===== src/rtl/run_mon_pkg.sv =====
// ---------------------------------------------------------------------------
// run_mon_pkg
// Shared constants and types for the run event monitor slice.
//   POL_ZERO / POL_ONE : run polarity encoding (1 = run of ones)
//   run_state_t        : run-tracker FSM states
//   LEN_W_DEF/CNT_W_DEF: default run-length and counter widths
// Event records are packed {pol, len}, with pol as the MSB.
// ---------------------------------------------------------------------------
package run_mon_pkg;

   localparam logic POL_ZERO = 1'b0;
   localparam logic POL_ONE  = 1'b1;

   localparam int unsigned LEN_W_DEF = 8;
   localparam int unsigned CNT_W_DEF = 16;

   typedef enum logic {
      ST_IDLE = 1'b0,
      ST_RUN  = 1'b1
   } run_state_t;

endpackage


===== src/rtl/run_evt_fifo.sv =====
// ---------------------------------------------------------------------------
// run_evt_fifo
// Synchronous DEPTH x W FIFO holding run event records. Pointers carry one
// extra wrap bit so full and empty are distinguished without a counter.
// A push into a full FIFO is accepted only when a pop happens on the same
// edge; otherwise it is ignored.
// Ports:
//   clk, reset    : clock, synchronous active-high reset
//   i_push        : write request
//   i_push_data   : record to write
//   i_pop         : read request (ignored while empty)
//   o_head_data   : record at the head of the queue
//   o_full        : no free entries
//   o_empty       : no stored entries
// ---------------------------------------------------------------------------
module run_evt_fifo #(
   parameter int unsigned DEPTH = 4,
   parameter int unsigned W     = 9
) (
   input  logic         clk,
   input  logic         reset,
   input  logic         i_push,
   input  logic [W-1:0] i_push_data,
   input  logic         i_pop,
   output logic [W-1:0] o_head_data,
   output logic         o_full,
   output logic         o_empty
);

   localparam int unsigned AW = $clog2(DEPTH);

   logic [AW:0]  r_wr_ptr;
   logic [AW:0]  r_rd_ptr;
   logic [W-1:0] r_mem [DEPTH];

   logic w_do_pop;
   logic w_do_push;

   assign o_empty = (r_wr_ptr == r_rd_ptr);
   assign o_full  = (r_wr_ptr[AW] != r_rd_ptr[AW]) &&
                    (r_wr_ptr[AW-1:0] == r_rd_ptr[AW-1:0]);

   assign w_do_pop  = i_pop && !o_empty;
   // A same-edge pop frees the slot the push needs.
   assign w_do_push = i_push && (!o_full || w_do_pop);

   assign o_head_data = r_mem[r_rd_ptr[AW-1:0]];

   always_ff @(posedge clk) begin
      if (reset) begin
         r_wr_ptr <= '0;
         r_rd_ptr <= '0;
         for (int unsigned i = 0; i < DEPTH; i++) begin
            r_mem[i] <= '0;
         end
      end else begin
         if (w_do_push) begin
            r_mem[r_wr_ptr[AW-1:0]] <= i_push_data;
            r_wr_ptr                <= r_wr_ptr + (AW+1)'(1);
         end
         if (w_do_pop) begin
            r_rd_ptr <= r_rd_ptr + (AW+1)'(1);
         end
      end
   end

endmodule


===== src/rtl/run_event_monitor.sv =====
// ---------------------------------------------------------------------------
// run_event_monitor
// Watches the three-in-a-row detector output (det_y) alongside the serial
// stream (x_in). Each completed run of >= 3 identical bits is measured and
// pushed as a {pol, len} record into an event FIFO with a valid/ready read
// port. Also keeps per-polarity saturating run counters and a sticky
// overflow flag for records dropped on a full FIFO.
// Optional feature: define RUN_MON_MAXLEN_EN to track the longest pushed
// run length on max_len; otherwise max_len is tied to 0.
// Ports:
//   clk, reset           : clock, synchronous active-high reset
//   x_in                 : serial bit stream
//   det_y                : detector output, high while run >= 3
//   clr                  : clear counters, overflow and max_len
//   evt_valid/evt_ready  : FIFO head handshake
//   evt_pol/evt_len      : FIFO head record
//   ones_cnt/zeros_cnt   : pushed runs per polarity
//   overflow             : sticky record-dropped flag
//   max_len              : longest pushed run length
// ---------------------------------------------------------------------------
module run_event_monitor
   import run_mon_pkg::*;
#(
   parameter int unsigned DEPTH = 4,
   parameter int unsigned LEN_W = LEN_W_DEF,
   parameter int unsigned CNT_W = CNT_W_DEF
) (
   input  logic             clk,
   input  logic             reset,
   input  logic             x_in,
   input  logic             det_y,
   input  logic             clr,
   output logic             evt_valid,
   input  logic             evt_ready,
   output logic             evt_pol,
   output logic [LEN_W-1:0] evt_len,
   output logic [CNT_W-1:0] ones_cnt,
   output logic [CNT_W-1:0] zeros_cnt,
   output logic             overflow,
   output logic [LEN_W-1:0] max_len
);

   run_state_t       r_state;
   logic             r_x_q;
   logic             r_y_q;
   logic [LEN_W-1:0] r_hi_cnt;
   logic             r_pol;
   logic [CNT_W-1:0] r_ones_cnt;
   logic [CNT_W-1:0] r_zeros_cnt;
   logic             r_overflow;

   logic             w_run_end;
   logic [LEN_W:0]   w_len_sum;
   logic [LEN_W-1:0] w_len;
   logic             w_full;
   logic             w_empty;
   logic             w_pop;
   logic             w_push_ok;
   logic [LEN_W:0]   w_head;

   // The detector is high for (run length - 2) cycles, so add the two
   // leading bits back, saturating at all-ones.
   assign w_len_sum = {1'b0, r_hi_cnt} + (LEN_W+1)'(2);
   assign w_len     = w_len_sum[LEN_W] ? '1 : w_len_sum[LEN_W-1:0];

   assign w_run_end = (r_state == ST_RUN) && r_y_q && !det_y;
   assign w_pop     = evt_ready && !w_empty;
   assign w_push_ok = w_run_end && (!w_full || w_pop);

   // Run-tracker FSM
   always_ff @(posedge clk) begin
      if (reset) begin
         r_state  <= ST_IDLE;
         r_x_q    <= 1'b0;
         r_y_q    <= 1'b0;
         r_hi_cnt <= '0;
         r_pol    <= POL_ZERO;
      end else begin
         r_x_q <= x_in;
         r_y_q <= det_y;
         case (r_state)
            ST_IDLE: begin
               if (det_y) begin
                  r_state  <= ST_RUN;
                  r_hi_cnt <= LEN_W'(1);
                  // x_q holds the bit that completed the third repeat.
                  r_pol    <= r_x_q;
               end
            end
            ST_RUN: begin
               if (det_y) begin
                  if (r_hi_cnt != '1) begin
                     r_hi_cnt <= r_hi_cnt + LEN_W'(1);
                  end
               end else begin
                  r_state <= ST_IDLE;
               end
            end
            default: r_state <= ST_IDLE;
         endcase
      end
   end

   // Counters and overflow; clr takes priority over a same-edge run end.
   always_ff @(posedge clk) begin
      if (reset || clr) begin
         r_ones_cnt  <= '0;
         r_zeros_cnt <= '0;
         r_overflow  <= 1'b0;
      end else if (w_run_end) begin
         if (w_push_ok) begin
            if (r_pol == POL_ONE) begin
               if (r_ones_cnt != '1) r_ones_cnt <= r_ones_cnt + CNT_W'(1);
            end else begin
               if (r_zeros_cnt != '1) r_zeros_cnt <= r_zeros_cnt + CNT_W'(1);
            end
         end else begin
            r_overflow <= 1'b1;
         end
      end
   end

   run_evt_fifo #(
      .DEPTH (DEPTH),
      .W     (LEN_W + 1)
   ) u_fifo (
      .clk         (clk),
      .reset       (reset),
      .i_push      (w_push_ok),
      .i_push_data ({r_pol, w_len}),
      .i_pop       (w_pop),
      .o_head_data (w_head),
      .o_full      (w_full),
      .o_empty     (w_empty)
   );

   assign evt_valid = !w_empty;
   assign evt_pol   = w_head[LEN_W];
   assign evt_len   = w_head[LEN_W-1:0];
   assign ones_cnt  = r_ones_cnt;
   assign zeros_cnt = r_zeros_cnt;
   assign overflow  = r_overflow;

`ifdef RUN_MON_MAXLEN_EN
   logic [LEN_W-1:0] r_max_len;

   always_ff @(posedge clk) begin
      if (reset || clr) begin
         r_max_len <= '0;
      end else if (w_push_ok && (w_len > r_max_len)) begin
         r_max_len <= w_len;
      end
   end

   assign max_len = r_max_len;
`else
   assign max_len = '0;
`endif

endmodule


===== config.mk =====
export PLATFORM = asap7
export DESIGN_NAME = run_event_monitor
export DESIGN_NICKNAME = d
export VERILOG_FILES = /design/src/rtl/run_mon_pkg.sv /design/src/rtl/run_evt_fifo.sv /design/src/rtl/run_event_monitor.sv
export SDC_FILE = /design/constraint.sdc
export NUM_CORES = 1
export LEC_CHECK = 0
export ABC_AREA = 1
export BUFFER_PORTS_ARGS = -buffer_cell BUFx2_ASAP7_75t_R
export CAP_MARGIN = 10
export CORE_AREA = 1 1 13.5 13.7
export CORNER = TC
export CTS_CLUSTER_SIZE = 28
export DETAILED_ROUTE_END_ITERATION = 7
export DIE_AREA = 0 0 14.5 14.7
export PLACE_DENSITY = 0.79
export SLEW_MARGIN = 20
export SYNTH_ARGS = -nofsm -noshare
export SYNTH_HDL_FRONTEND = slang
export SYNTH_SLANG_ARGS = --single-unit

===== constraint.sdc =====
# times in ps, capacitances in fF
create_clock -name clk -period 390 [get_ports clk]
set_input_delay 19.5 -clock clk [delete_from_list [all_inputs] [get_ports clk]]
set_output_delay 19.5 -clock clk [all_outputs]
set_load 2 [all_outputs]

===== asap7_excerpts/config.mk =====
# Some lines of asap7/config.mk
# A value set with ?= is a default, which the design's own settings replace.
export DONT_USE_CELLS          = *x1p*_ASAP7* *xp*_ASAP7*
export DONT_USE_CELLS          += SDF* ICG*
export IO_PLACER_H             ?= M4
export IO_PLACER_V             ?= M5
export PLACE_DENSITY ?= 0.60
export MIN_ROUTING_LAYER       ?= M2
export MIN_CLK_ROUTING_LAYER   ?= M4
export MAX_ROUTING_LAYER       ?= M7

===== asap7_excerpts/tech.lef =====
# Some lines of asap7/lef/asap7_tech_1x_201209.lef
LAYER M2
  TYPE ROUTING ;
  DIRECTION HORIZONTAL ;
  WIDTH 0.018 ;
  PITCH 0.045 0.036 ;
END M2
LAYER M3
  TYPE ROUTING ;
  DIRECTION VERTICAL ;
  PITCH 0.036 ;
  WIDTH 0.018 ;
END M3
LAYER M4
  TYPE ROUTING ;
  DIRECTION HORIZONTAL ;
  PITCH 0.048 ;
  WIDTH 0.024 ;
END M4
LAYER M5
  TYPE ROUTING ;
  DIRECTION VERTICAL ;
  PITCH 0.048 ;
  WIDTH 0.024 ;
END M5
LAYER M6
  TYPE ROUTING ;
  DIRECTION HORIZONTAL ;
  PITCH 0.064 ;
  WIDTH 0.032 ;
END M6
LAYER M7
  TYPE ROUTING ;
  DIRECTION VERTICAL ;
  PITCH 0.064 ;
  WIDTH 0.032 ;
  TYPE ROUTING ;
  DIRECTION VERTICAL ;
END M7
# Some lines of asap7/lef/asap7sc7p5t_28_R_1x_220121a.lef
SITE asap7sc7p5t
  CLASS CORE ;
  SIZE 0.054 BY 0.270 ;
END asap7sc7p5t

===== asap7_excerpts/setRC.tcl =====
# Some lines of asap7/setRC.tcl
# kohm/um and fF/um, for estimates until the routed wires are extracted.
set_layer_rc -layer M2 -resistance 4.62311E-02 -capacitance 1.84542E-01
set_layer_rc -layer M3 -resistance 3.63251E-02 -capacitance 1.53955E-01
set_layer_rc -layer M4 -resistance 2.03083E-02 -capacitance 1.89434E-01
set_layer_rc -layer M5 -resistance 1.93005E-02 -capacitance 1.71593E-01
set_layer_rc -layer M6 -resistance 1.18619E-02 -capacitance 1.76146E-01
set_layer_rc -layer M7 -resistance 1.25311E-02 -capacitance 1.47030E-01
set_wire_rc -signal -resistance 3.23151E-02 -capacitance 1.73323E-01
set_wire_rc -clock -resistance 5.13971E-02 -capacitance 1.44549E-01

===== asap7_excerpts/cells.lib =====
/* Excerpt of the cell library that the flow read, with its values unchanged. Cells: for some kinds
   of gate, the type with the most total area after synthesis of run 1. It also covers part of the
   worst setup path after synthesis of run 1. Some of that path's arcs have their delay table, with
   only the index points near the path's slews and loads. Of an arc's conditions, only those that
   set its delay on the path are kept. Units and nominal conditions, the same in each file, are
   given once. Other cells, attributes and tables are omitted. */
/* asap7/lib/NLDM/asap7sc7p5t_AO_RVT_TT_nldm_211120.lib.gz */
library (asap7sc7p5t_AO_RVT_TT_nldm_211120) {
  delay_model : table_lookup;
  capacitive_load_unit (1,ff);
  leakage_power_unit : "1pW";
  time_unit : "1ps";
  voltage_unit : "1V";
  input_threshold_pct_fall : 50;
  input_threshold_pct_rise : 50;
  nom_temperature : 25;
  nom_voltage : 0.7;
  output_threshold_pct_fall : 50;
  output_threshold_pct_rise : 50;
  slew_lower_threshold_pct_fall : 10;
  slew_lower_threshold_pct_rise : 10;
  slew_upper_threshold_pct_fall : 90;
  slew_upper_threshold_pct_rise : 90;
  operating_conditions (PVT_0P7V_25C) {
    process : 1;
    temperature : 25;
    voltage : 0.7;
  }
  lu_table_template (delay_template_7x7_x1) {
    variable_1 : input_net_transition;
    variable_2 : total_output_net_capacitance;
  }
  cell (AOI21x1_ASAP7_75t_R) {
    area : 0.11664;
    pin (Y) {
      direction : output;
      function : "(!A1 * !B) + (!A2 * !B)";
      timing () {
        related_pin : "A2";
        timing_sense : negative_unate;
        timing_type : combinational;
        cell_rise (delay_template_7x7_x1) {
          index_1 ("10, 20, 40");
          index_2 ("0.36, 0.72, 1.44, 2.88, 5.76, 11.52, 23.04");
          values ( \
            "10.205, 11.6247, 14.4887, 20.0967, 31.2791, 53.5571, 98.0454", \
            "12.4691, 14.1163, 17.1697, 22.8172, 33.9947, 56.2696, 100.784", \
            "15.6743, 17.6764, 21.3561, 27.8388, 39.3208, 61.6117, 106.311" \
          );
        }
      }
    }
    pin (A1) {
      direction : input;
      capacitance : 1.11252;
    }
    pin (A2) {
      direction : input;
      capacitance : 0.963289;
    }
    pin (B) {
      direction : input;
      capacitance : 1.13437;
    }
  }
}
/* asap7/lib/NLDM/asap7sc7p5t_INVBUF_RVT_TT_nldm_220122.lib.gz */
library (asap7sc7p5t_INVBUF_RVT_TT_nldm_211120) {
  lu_table_template (delay_template_7x7_x1) {
    variable_1 : input_net_transition;
    variable_2 : total_output_net_capacitance;
  }
  cell (BUFx12f_ASAP7_75t_R) {
    area : 0.26244;
    pin (Y) {
      direction : output;
      function : "A";
      timing () {
        related_pin : "A";
        timing_sense : positive_unate;
        timing_type : combinational;
        cell_rise (delay_template_7x7_x1) {
          index_1 ("40, 80, 160");
          index_2 ("5.76, 11.52, 23.04");
          values ( \
            "25.062, 27.7024, 32.2982", \
            "31.7529, 34.5034, 39.1339", \
            "40.5799, 43.5814, 48.4611" \
          );
        }
      }
    }
    pin (A) {
      direction : input;
      capacitance : 2.34288;
    }
  }
}
/* asap7/lib/NLDM/asap7sc7p5t_OA_RVT_TT_nldm_211120.lib.gz */
library (asap7sc7p5t_OA_RVT_TT_nldm_211120) {
  cell (OAI21x1_ASAP7_75t_R) {
    area : 0.11664;
    leakage_power () {
      value : 140.085;
    }
    pin (Y) {
      direction : output;
      function : "(!A1 * !A2) + (!B)";
    }
    pin (A1) {
      direction : input;
      capacitance : 1.1124;
    }
    pin (A2) {
      direction : input;
      capacitance : 0.952497;
    }
    pin (B) {
      direction : input;
      capacitance : 1.25069;
    }
  }
}
/* asap7/lib/NLDM/asap7sc7p5t_SEQ_RVT_TT_nldm_220123.lib */
library (asap7sc7p5t_SEQ_RVT_TT_nldm_220123) {
  lu_table_template (delay_template_7x7) {
    variable_1 : input_net_transition;
    variable_2 : total_output_net_capacitance;
  }
  cell (DFFHQNx1_ASAP7_75t_R) {
    area : 0.2916;
    leakage_power () {
      value : 229.737;
    }
    pin (QN) {
      direction : output;
      function : "IQN";
      timing () {
        related_pin : "CLK";
        timing_sense : non_unate;
        timing_type : rising_edge;
        cell_rise (delay_template_7x7) {
          index_1 ("5, 10");
          index_2 ("2.88, 5.76, 11.52");
          values ( \
            "59.6949, 73.0025, 96.6372", \
            "61.4278, 74.7336, 98.3684" \
          );
        }
      }
    }
    pin (CLK) {
      direction : input;
      capacitance : 0.474736;
    }
    pin (D) {
      direction : input;
      capacitance : 0.558822;
    }
    ff (IQN,IQNN) {
      clocked_on : "CLK";
      next_state : "!D";
    }
  }
}
/* asap7/lib/NLDM/asap7sc7p5t_SIMPLE_RVT_TT_nldm_211120.lib.gz */
library (asap7sc7p5t_SIMPLE_RVT_TT_nldm_211120) {
  lu_table_template (delay_template_7x7_x1) {
    variable_1 : input_net_transition;
    variable_2 : total_output_net_capacitance;
  }
  cell (NAND2x1_ASAP7_75t_R) {
    area : 0.08748;
    leakage_power () {
      value : 91.2355;
    }
    pin (Y) {
      direction : output;
      function : "(!A) + (!B)";
    }
    pin (A) {
      direction : input;
      capacitance : 0.990183;
    }
    pin (B) {
      direction : input;
      capacitance : 0.990331;
    }
  }
  cell (NAND2x2_ASAP7_75t_R) {
    area : 0.1458;
    pin (Y) {
      direction : output;
      function : "(!A) + (!B)";
      timing () {
        related_pin : "B";
        timing_sense : negative_unate;
        timing_type : combinational;
        cell_fall (delay_template_7x7_x1) {
          index_1 ("20, 40, 80, 160");
          index_2 ("1.44, 2.88, 5.76, 11.52");
          values ( \
            "10.3667, 13.2746, 17.8812, 26.0806", \
            "13.0418, 17.0663, 23.338, 32.9277", \
            "16.1875, 21.5632, 30.1308, 43.3229", \
            "19.5109, 26.8865, 38.7054, 56.6255" \
          );
        }
      }
    }
    pin (A) {
      direction : input;
      capacitance : 1.92205;
    }
    pin (B) {
      direction : input;
      capacitance : 2.03952;
    }
  }
  cell (NOR2x1_ASAP7_75t_R) {
    area : 0.08748;
    leakage_power () {
      value : 82.0628;
    }
    pin (Y) {
      direction : output;
      function : "(!A * !B)";
      timing () {
        related_pin : "A";
        timing_sense : negative_unate;
        timing_type : combinational;
        cell_fall (delay_template_7x7_x1) {
          index_1 ("20, 40");
          index_2 ("1.44, 2.88");
          values ( \
            "16.4268, 21.2972", \
            "21.9899, 28.065" \
          );
        }
      }
    }
    pin (A) {
      direction : input;
      capacitance : 1.00136;
    }
    pin (B) {
      direction : input;
      capacitance : 1.01718;
    }
  }
  cell (NOR2x2_ASAP7_75t_R) {
    area : 0.1458;
    pin (Y) {
      direction : output;
      function : "(!A * !B)";
      timing () {
        related_pin : "B";
        timing_sense : negative_unate;
        timing_type : combinational;
        cell_rise (delay_template_7x7_x1) {
          index_1 ("20, 40");
          index_2 ("5.76, 11.52");
          values ( \
            "21.7877, 33.1574", \
            "27.949, 39.6375" \
          );
        }
      }
    }
    pin (A) {
      direction : input;
      capacitance : 1.93079;
    }
    pin (B) {
      direction : input;
      capacitance : 2.05083;
    }
  }
  cell (XOR2x1_ASAP7_75t_R) {
    area : 0.17496;
    pin (Y) {
      direction : output;
      function : "(A * !B) + (!A * B)";
      timing () {
        related_pin : "B";
        timing_sense : positive_unate;
        timing_type : combinational;
        when : "!A";
        cell_rise (delay_template_7x7_x1) {
          index_1 ("20, 40, 80");
          index_2 ("0.72, 1.44");
          values ( \
            "22.2973, 25.231", \
            "26.5112, 29.4448", \
            "32.3217, 35.3203" \
          );
        }
      }
    }
    pin (A) {
      direction : input;
      capacitance : 1.519;
    }
    pin (B) {
      direction : input;
      capacitance : 1.52258;
    }
  }
}

## The excerpt's cells in the synthesized netlist of run 1

Cells by type:

| cell type | number | area of all instances (µm²) |
|---|---|---|
| DFFHQNx1 | 88 | 25.661 |
| NAND2x1 | 107 | 9.360 |
| OAI21x1 | 52 | 6.065 |
| NOR2x1 | 64 | 5.599 |
| AOI21x1 | 37 | 4.316 |
| NAND2x2 | 13 | 1.895 |
| NOR2x2 | 5 | 0.729 |
| XOR2x1 | 2 | 0.350 |
| BUFx12f | 1 | 0.262 |
| types not in the excerpt (21) | 260 | 22.264 |
| total | 629 | 76.501 |

## Cell delays on the worst setup path before layout of run 1

OpenSTA, ideal clock, no wires.

| start of the path | value |
|---|---|
| kind | reg-to-reg |
| launch clock arrival | 0.0 ps |

Arc by arc:

| cell type | arc | edge in and out | slew at the input (ps) | fanout | load (fF) | arc delay (ps) |
|---|---|---|---|---|---|---|
| DFFHQNx1 | CLK->QN | rise->rise | 0.0 | 5 | 5.08 | 68.1 |
| XOR2x1 | B->Y | rise->rise | 55.1 | 1 | 0.96 | 29.7 |
| NOR2x1 | A->Y | rise->fall | 21.5 | 2 | 1.55 | 17.2 |
| AOI21x1 | A2->Y | fall->rise | 18.3 | 7 | 6.68 | 37.1 |
| NAND2x2 | B->Y | rise->fall | 63.7 | 7 | 7.40 | 30.7 |
| NOR2x2 | B->Y | fall->rise | 37.9 | 7 | 7.78 | 31.4 |
| BUFx12f | A->Y | rise->rise | 42.8 | 10 | 20.38 | 31.7 |
| NAND2x2 | B->Y | rise->fall | 21.9 | 1 | 0.96 | 9.6 |
| AOI21x1 | A2->Y | fall->rise | 10.7 | 1 | 0.56 | 11.2 |

| at the end point | value |
|---|---|
| arrival time | 266.7 ps |
| data required time | 368.6 ps |
| path slack | 101.8 ps |

==> results of run 1 <==
Yosys cell counts (all sizes together):
library cell and instances:
NAND2 120, INV 93, DFFHQN 88, NOR2 69, OAI21 52, AO21 50
AOI21 37, BUF 30, XOR2 30, OA21 11, AND2 10, OR3 8
OAI22 7, AND3 6, NAND3 6, XNOR2 4, NOR3 2, AND4 1
AOI211 1, AOI221 1, OA211 1, OR4 1, TIELO 1
state kept, by name, summed over array words and instances (netlist names), named ones only:
signal           count
r_x_q                1
r_hi_cnt             8
u_fifo.r_wr_ptr      3
u_fifo.r_mem        36
u_fifo.r_rd_ptr      3
r_pol                1
overflow             1
zeros_cnt           16
ones_cnt            16
r_state              1
routing by layer:
metal / track usage / vias to the layer above / wire length (um)
M1: - / 2056 / -
M2: 0.1722 / 2653 / 513
M3: 0.1611 / 193 / 653
M4: 0.02122 / 44 / 92
M5: 0.02675 / 0 / 41
M6: 0 / 0 / 0
M7: 0 / - / 0
through the flow:
step | total power [mW] | hold WS [ps] | util
after detailed placement | 0.3402 | 43.71 | 0.5234
after floorplan | 0.3328 | 26.54 | -
after CTS | 0.5056 | 0.2856 | 0.5393
final | 0.5040 | 2.565 | 0.5393
after global placement | 0.3394 | 43.71 | 0.5234
after global routing | 0.5172 | 0.02515 | 0.5393
where the power goes:
group / internal (mW) / leakage, nW / switching [mW]
clock network: 0.0849 / 2.34 / 0.0896
registers: 0.269 / 19.3 / 0.00428
logic: 0.0207 / 51.8 / 0.0353
total: 0.375 / 73.5 / 0.129
area by class of cell:
| cell class | instances | area, sq um |
|---|---|---|
| repair buffers | 64 | 4.841 |
| multi-input cells | 417 | 44.05 |
| well taps | 92 | 2.683 |
| clock inverters | 1 | 0.07290 |
| inverters | 93 | 4.097 |
| tie cells | 8 | 0.3499 |
| flip-flops and latches | 88 | 25.66 |
| fillers | 798 | 71.37 |
| clock buffers | 15 | 1.808 |
layout by cell type, fill, tap and decap left out, types with 7 or more instances in the layout:
cell type,count
NAND2x1,107
INVx1,91
DFFHQNx1,88
NOR2x1,64
BUFx2,59
OAI21x1,52
AO21x1,50
AOI21x1,37
XOR2x2,28
NAND2x2,13
OA21x2,11
AND2x2,10
BUFx4,9
OR3x1,8
TIELOx1,8
OAI22x1,7
BUFx3,7
cell families (layout without fill, tap and decap cells):
kind of cell	Yosys count	count (layout)	synth area share
AO/OA/AOI/OAI	160	160	0.2274
buffers and inverters	123	173	0.08824
AND/OR/NAND/NOR	223	223	0.2767
other	1	8	0.0005718
flip-flops	88	88	0.3354
XOR/XNOR	34	34	0.07166
repair_timing:
item                                   4_1_cts  5_1_grt
endpoints found under the hold margin       10        0
setup endpoints to repair                    0        0
hold buffers                                 8        0
worst register-to-register path: stages, from the launching register on:
cell,delay (ps)
DFFHQNx1,82
XOR2x1,37
NOR2x1,18
AOI21x1,32
AOI21x1,69
BUFx3,48
NAND2x1,15
OAI21x1,9
how the worst min path moves through the flow:
stage / startpoint / endpoint / slack [ps] / cells after the start
after floorplan: x_in / r_x_q / 27 / 1
after global placement: x_in / r_x_q / 44 / 2
after detailed placement: x_in / r_x_q / 44 / 2
after CTS: evt_ready / u_fifo.r_rd_ptr[2] / 0.3 / 4
after global routing: x_in / r_x_q / 0.03 / 4
final: evt_ready / u_fifo.r_rd_ptr[2] / 3 / 4
==> flow_metrics.tcl, run 1 <==
set metrics [dict create \
    fin_crit_sh 0.8679 \
    yosys.area.top_type "DFFHQNx1" \
    regToRegSetupSlack_ps 67 \
    wire_per_inst_um 1.672 \
    start_util 0.4938 \
    die_y_um 14.70 \
    gp_congestion 0.5383 \
    drt-initial-drc-count 58 \
    slowest_delay_ps 60 \
    peakVddDrop_v 0.002552 \
    netlist_instances 629 \
    grt_max_degree 20 \
    boundaryPins 57 \
    die_w_um 14.50 \
    seq_area_frac_synth 0.3354 \
    clock_path_buffers 2 \
    timing.rr.start "u_fifo.r_wr_ptr[0]" \
    numCtsBuffers 9 \
    die_area_sq_um 213.2 \
    cp.depth 6 \
    critical_path.cell_chain "BUFx3, INVx1, AO21x1, AO21x1, NAND2x1, BUFx2" \
    hp-class "input pin to flip-flop" \
    critical_path_class "flip-flop to output pin" \
    max_slew.worst_pin.slew_ps 121.7 \
    tns_ps 0 \
    synth_area_sq_um 76.50 \
    grt_usage 0.07854 \
    cts_tree "done" \
    cp_max_fo 19 \
    reg2reg_depth 7 \
    drc 0 \
    fp-row-count 46 \
    cp_data_required_time_ps 371 \
    detail-route-antenna-nets 0 \
    final_hold_viol_count 0 \
    vias 4946 \
    crit_path_end "evt_len[2]" \
    p_leak_nw 73.45 \
    core_sq_um 154.9 \
    routed_wl_um 1301 \
    nNetsFinal 687 \
    place_area_sq_um 81.09 \
    fin_skew_ps 4.471 \
    yosys_warnings 1 \
    place_inst 754 \
    port_buffers 48 \
    setup_viol 0 \
    crit_path_end_kind "output pin" \
    cts.sinks 88 \
    ys_top_cells_by_area "DFFHQNx1 (34%), NAND2x1 (12%), OAI21x1 (7.9%)" \
    synth_top_area_share 0.3354 \
    avgSynthCellArea_sq_um 0.1216 \
    fmax_mhz 2954 \
    status "completed" \
    cts_setup_buffers 0 \
    instances_no_fill 778 \
    num_antenna_cells 0 \
    htree_num_levels 3 \
    final_area_sq_um 83.56 \
    path_buf_inv 3 \
    maxSlewHeadroom 0.6196 \
    maxCapViolCount 0 \
    pwr_density_cell_mw_per_mm2 6032 \
    r2r_end "u_fifo.r_mem[3][0]" \
    cpLargestDelayFamily "buffers and inverters" \
    synth.distinct_cells 30 \
    report.final.slew_viol_count 0 \
    ctsResizeCount 0 \
    worst_setup_path_start_kind "flip-flop" \
    drive_gt1_frac 0.2245 \
    avgViaCountPerCell 6.357 \
    clk_pin_slew_ps 26 \
    grt_pass1_wl_um 2195 \
    grt_pass1_vias 4902 \
    root_buffer "BUFx4" \
    fin_ws_ps 51.53 \
    preCtsSetupSlack_ps 70.79 \
    post-route-min-period_ps 338.5 \
    rsz0062_at_grt "no" \
    syn_to_final_growth_pct 9.225 \
    crit_path_frequent_cell "AO21x1" \
    arrival_ps 319 \
    clock_latency_ps 66 \
    hpwlAfterDp_um 981.5 \
    first_pass_iters 3 \
    cp_slowest_cell "INVx1" \
    gr-total-overflow 0 \
    synth_seq_cells 88 \
]
Note: power is estimated with default switching activity, not from simulation.
==> run 2, diff against run 1 <==
- BUFFER_PORTS_ARGS: -buffer_cell BUFx2_ASAP7_75t_R -> -buffer_cell BUFx4_ASAP7_75t_R
- CTS_CLUSTER_DIAMETER: not set -> 10
==> run 2 against run 1 <==
  * Clock-buffer cell count is 2 lower
  * Via count decreased by 2.6%
  * Routed wire length fell by 3.3%
==> flow_metrics.tcl, run 2 (synthesis gave the netlist of run 1 again) <==
set metrics [dict create \
    seq_area_sq_um 25.66 \
    tns_ps 0 \
    fin_crit_sh 0.8648 \
    drt-initial-drc-count 64 \
    rsz0062_at_grt "no" \
    drc 0 \
    pwr_density_cell_mw_per_mm2 6014 \
    worst_setup_path_start_kind "flip-flop" \
    report.final.slew_viol_count 0 \
    routed_wl_um 1258 \
    die_w_um 14.50 \
    top_usage_layer "M2" \
    die_area_sq_um 213.2 \
    crit_path_end_kind "output pin" \
    p_leak_nw 77.83 \
    cts.sinks 88 \
    htree_num_levels 3 \
    clock_path_buffers 2 \
    port_buffers 48 \
    place_area_sq_um 82.49 \
    cp_max_fo 19 \
    die_y_um 14.70 \
    numCtsBuffers 9 \
    avgViaCountPerCell 6.197 \
    first_pass_iters 4 \
    nNetsFinal 686 \
    setup_viol 0 \
    fill_cells 834 \
    preCtsSetupSlack_ps 77.09 \
    clock_latency_ps 66 \
    finish.utilization 0.5484 \
    largest_register_ff_count 36 \
    cp_data_required_time_ps 371 \
    peakVddDrop_v 0.001751 \
    multi_input_area_sq_um 44.05 \
    final_common_cell "NAND2x1" \
    use_m3 0.1568 \
    final_cell_mix "NAND2x1 (107), INVx1 (91), DFFHQNx1 (88), NOR2x1 (64), BUFx4 (57)" \
    final_area_sq_um 84.96 \
    max_slew.worst_pin.slew_ps 122.5 \
    syn_to_final_growth_pct 11.05 \
    boundaryPins 57 \
    final_hold_viol_count 0 \
    maxCapViolCount 0 \
    root_buffer "BUFx4" \
    grt_usage 0.07717 \
    fin_skew_ps 4.884 \
    regToRegSetupSlack_ps 76 \
    fin_ws_ps 52.73 \
    start_util 0.4938 \
    grt_use_m2 0.1696 \
    vias 4815 \
    cts_tree "done" \
    post-route-min-period_ps 337.3 \
    hpwlAfterDp_um 978.3 \
    power.total_uw 510.9 \
    grt_max_degree 20 \
    core_sq_um 154.9 \
    hp-class "input pin to flip-flop" \
    num_antenna_cells 0 \
    gp_congestion 0.5589 \
    drive_gt1_frac 0.2234 \
    globalRoutem4Util 0.01973 \
    critical_path_class "flip-flop to output pin" \
    wire_per_inst_um 1.619 \
    status "completed" \
    gr-total-overflow 0 \
    detail-route-antenna-nets 0 \
    clk_pin_slew_ps 26 \
    arrival_ps 318 \
    largest_register "u_fifo.r_mem" \
    grt_pass1_wl_um 2137 \
    fmax_mhz 2965 \
    fp-row-count 46 \
    maxSlewHeadroom 0.6170 \
    grt_pass1_vias 4801 \
]
[run 2: changes by cell type in the layout (fill, tap and decap cells not counted), sizes merged]
cell,delta
BUF,-3
INV,+2
[run 2: worst paths after layout]
check	depth (start not counted)	to	startpoint
max	6	evt_len[5]	flip-flop
min	4	u_fifo.r_rd_ptr[2]	evt_ready
min reg2reg	1	u_fifo.r_mem[1][7]	u_fifo.r_mem[1][7]
max reg2reg	9	zeros_cnt[10]	zeros_cnt[4]
[run 2: report_power, final]
part / switching [mW] / internal (mW)
clock network: 0.0927 / 0.0864
registers: 0.00424 / 0.269
logic: 0.0349 / 0.0235
[run 2: per-stage QoR]
stage                     hold slack [ps]  std cells
final                               5.059        777
after global routing                1.968        777
after CTS                           1.664        777
after detailed placement            51.15        754
after global placement              50.73        754
after floorplan                     26.54        636
[run 2: critical path, stage by stage (launching register included)]
cell	delay, ps
DFFHQNx1	53
BUFx3	35
INVx1	60
AO21x1	40
AO21x1	25
NAND2x1	11
BUFx4	26
[run 2: timing repair]
| action | 4_1_cts | 5_1_grt |
|---|---|---|
| setup buffers | 0 | 0 |
| gates resized for setup | 0 | 0 |
| endpoints found under the hold margin | 6 | 0 |
| hold buffers | 7 | 0 |
[run 2: layout make-up]
cell class / count / area share
multi-input combinational: 417 / 0.5184
sequential: 88 / 0.3020
timing repair buffer: 63 / 0.07259
inverter: 93 / 0.04822
tap: 92 / 0.03158
clock buffer: 13 / 0.02008
tie: 8 / 0.004119
clock inverter: 3 / 0.002917
[run 2: layer usage]
| layer | vias to the layer above | wire (um) |
|---|---|---|
| M2 | 2553 | 503 |
| M5 | 0 | 43 |
| M4 | 40 | 82 |
| M6 | 0 | 0 |
| M3 | 169 | 628 |
| M7 | - | 0 |
| M1 | 2053 | - |
==> run 3, diff against run 2 <==
- CORE_AREA: 1 1 13.5 13.7 -> 1 1 12.4 12.6
- DIE_AREA: 0 0 14.5 14.7 -> 0 0 13.4 13.6
- PLACE_DENSITY: 0.79 -> 0.91
==> run 3 against run 2 <==
  * Final area down 0.79%
  * Largest power group unchanged
  * Clock-buffer cell count unchanged
  * Final cell count is 1.2% lower
  * Global-route usage increased by 1.1 points
  * Sequential cell count unchanged
  * Clock skew decreased by 0.71 ps
  * Utilization increased by 11 points
  * Critical endpoint is now evt_len[2]
  * Routed wire length grew 0.95%
  * Sequential share of layout area rose by 0.24 points
  * Combinational power barely moved
  * Sequential power about the same
  * Via count rose by 3.6%
==> flow_metrics.tcl, run 3 (synthesis gave the netlist of run 1 again) <==
set metrics [dict create \
    status "completed" \
    wire_per_inst_um 1.654 \
    finish.utilization 0.6554 \
    fin_skew_ps 4.175 \
    vias 4987 \
    peakVddDrop_v 0.002314 \
    wl_m3_um 638 \
    clk_pin_slew_ps 27 \
    numCtsBuffers 9 \
    root_buffer "BUFx4" \
    final_hold_viol_count 0 \
    grt_usage 0.08848 \
    tns_ps 0 \
    fp-row-count 42 \
    ctsResizeCount 0 \
    die_y_um 13.60 \
    first_pass_iters 4 \
    core_sq_um 128.6 \
    report.final.slew_viol_count 0 \
    drive_gt1_frac 0.2222 \
    grt_pass1_wl_um 2105 \
    wl_m2_um 494 \
    gp_congestion 0.5514 \
    final_cell_mix "NAND2x1 (107), INVx1 (91), DFFHQNx1 (88), NOR2x1 (64), BUFx4 (57)" \
    routed_wl_um 1270 \
    clock_latency_ps 65 \
    drc 0 \
    num_antenna_cells 0 \
    pwr_density_cell_mw_per_mm2 5722 \
    start_util 0.5949 \
    whs_ps 3.250 \
    largest_register_ff_count 36 \
    port_buffers 48 \
    critical_path_class "flip-flop to output pin" \
    worst_setup_path_start_kind "flip-flop" \
    largest_register "u_fifo.r_mem" \
    avgViaCountPerCell 6.493 \
    final_area_sq_um 84.29 \
    fmax_mhz 2956 \
    htree_num_levels 3 \
    final_common_cell "NAND2x1" \
    fin_crit_sh 0.8676 \
    setup_viol 0 \
    preCtsSetupSlack_ps 72.30 \
    boundaryPins 57 \
    drt-initial-drc-count 80 \
    power.total_uw 482.3 \
    nNetsFinal 686 \
    detail-route-antenna-nets 0 \
    rsz0062_at_grt "no" \
    cts.sinks 88 \
    die_area_sq_um 182.2 \
    arrival_ps 319 \
    instances_no_fill 768 \
    reg2reg_depth 8 \
    hp-class "input pin to flip-flop" \
    cts_setup_buffers 0 \
    holdPathStages 4 \
    syn_to_final_growth_pct 10.18 \
    post-route-min-period_ps 338.3 \
    max_slew.worst_pin.slew_ps 127.1 \
    gr-total-overflow 0 \
    die_w_um 13.40 \
    postCtsHoldBufs 7 \
    fin_ws_ps 51.65 \
    place_inst 746 \
    p_leak_nw 77.12 \
    grt_max_degree 20 \
    cp_data_required_time_ps 371 \
    grt_pass1_vias 4786 \
    place_area_sq_um 82.26 \
    maxSlewHeadroom 0.6029 \
    cts_tree "done" \
    clock_path_buffers 2 \
    crit_path_end_kind "output pin" \
    cp_max_fo 19 \
    hpwlAfterDp_um 984.9 \
    maxCapViolCount 0 \
    route.m4.wl_um 97 \
]
-- run 3: cell type report --
class                   instances  area, sq um
inverters                      93        4.097
well taps                      84        2.449
clock inverters                 2       0.1750
repair buffers                 63        6.167
fillers                       637        44.31
clock buffers                  13        1.341
flip-flops and latches         88        25.66
tie cells                       8       0.3499
multi-input cells             417        44.05
-- run 3: where the power goes --
part           leakage, nW  internal (mW)  switching [mW]  total (mW)
clock                 1.79         0.0625          0.0877       0.150
combinational         56.0         0.0235          0.0350      0.0585
sequential            19.3          0.269         0.00426       0.274
total                 77.1          0.355           0.127       0.482
-- run 3: worst paths after layout --
| path | start | end | slack [ps] |
|---|---|---|---|
| worst min register to register | u_fifo.r_mem[1][7] | u_fifo.r_mem[1][7] | 51 |
| worst max-delay path | flip-flop | evt_len[2] | 52 |
| worst min-delay path | clr | zeros_cnt[0] | 3 |
| worst max register to register | u_fifo.r_wr_ptr[0] | zeros_cnt[10] | 71 |
-- run 3: worst max-delay path, stage by stage, from the launching register on --
cell,delay [ps]
DFFHQNx1,52
BUFx3,35
INVx1,60
AO21x1,40
AO21x1,25
NAND2x1,12
BUFx4,26
-- run 3: routing by layer --
layer	vias up	GRT usage	share of wire
M3	237	0.1829	0.50
M2	2656	0.1933	0.39
M5	0	0.03148	0.031
M4	42	0.02241	0.076
M7	-	0	0
M6	0	0	0
M1	2052	-	-
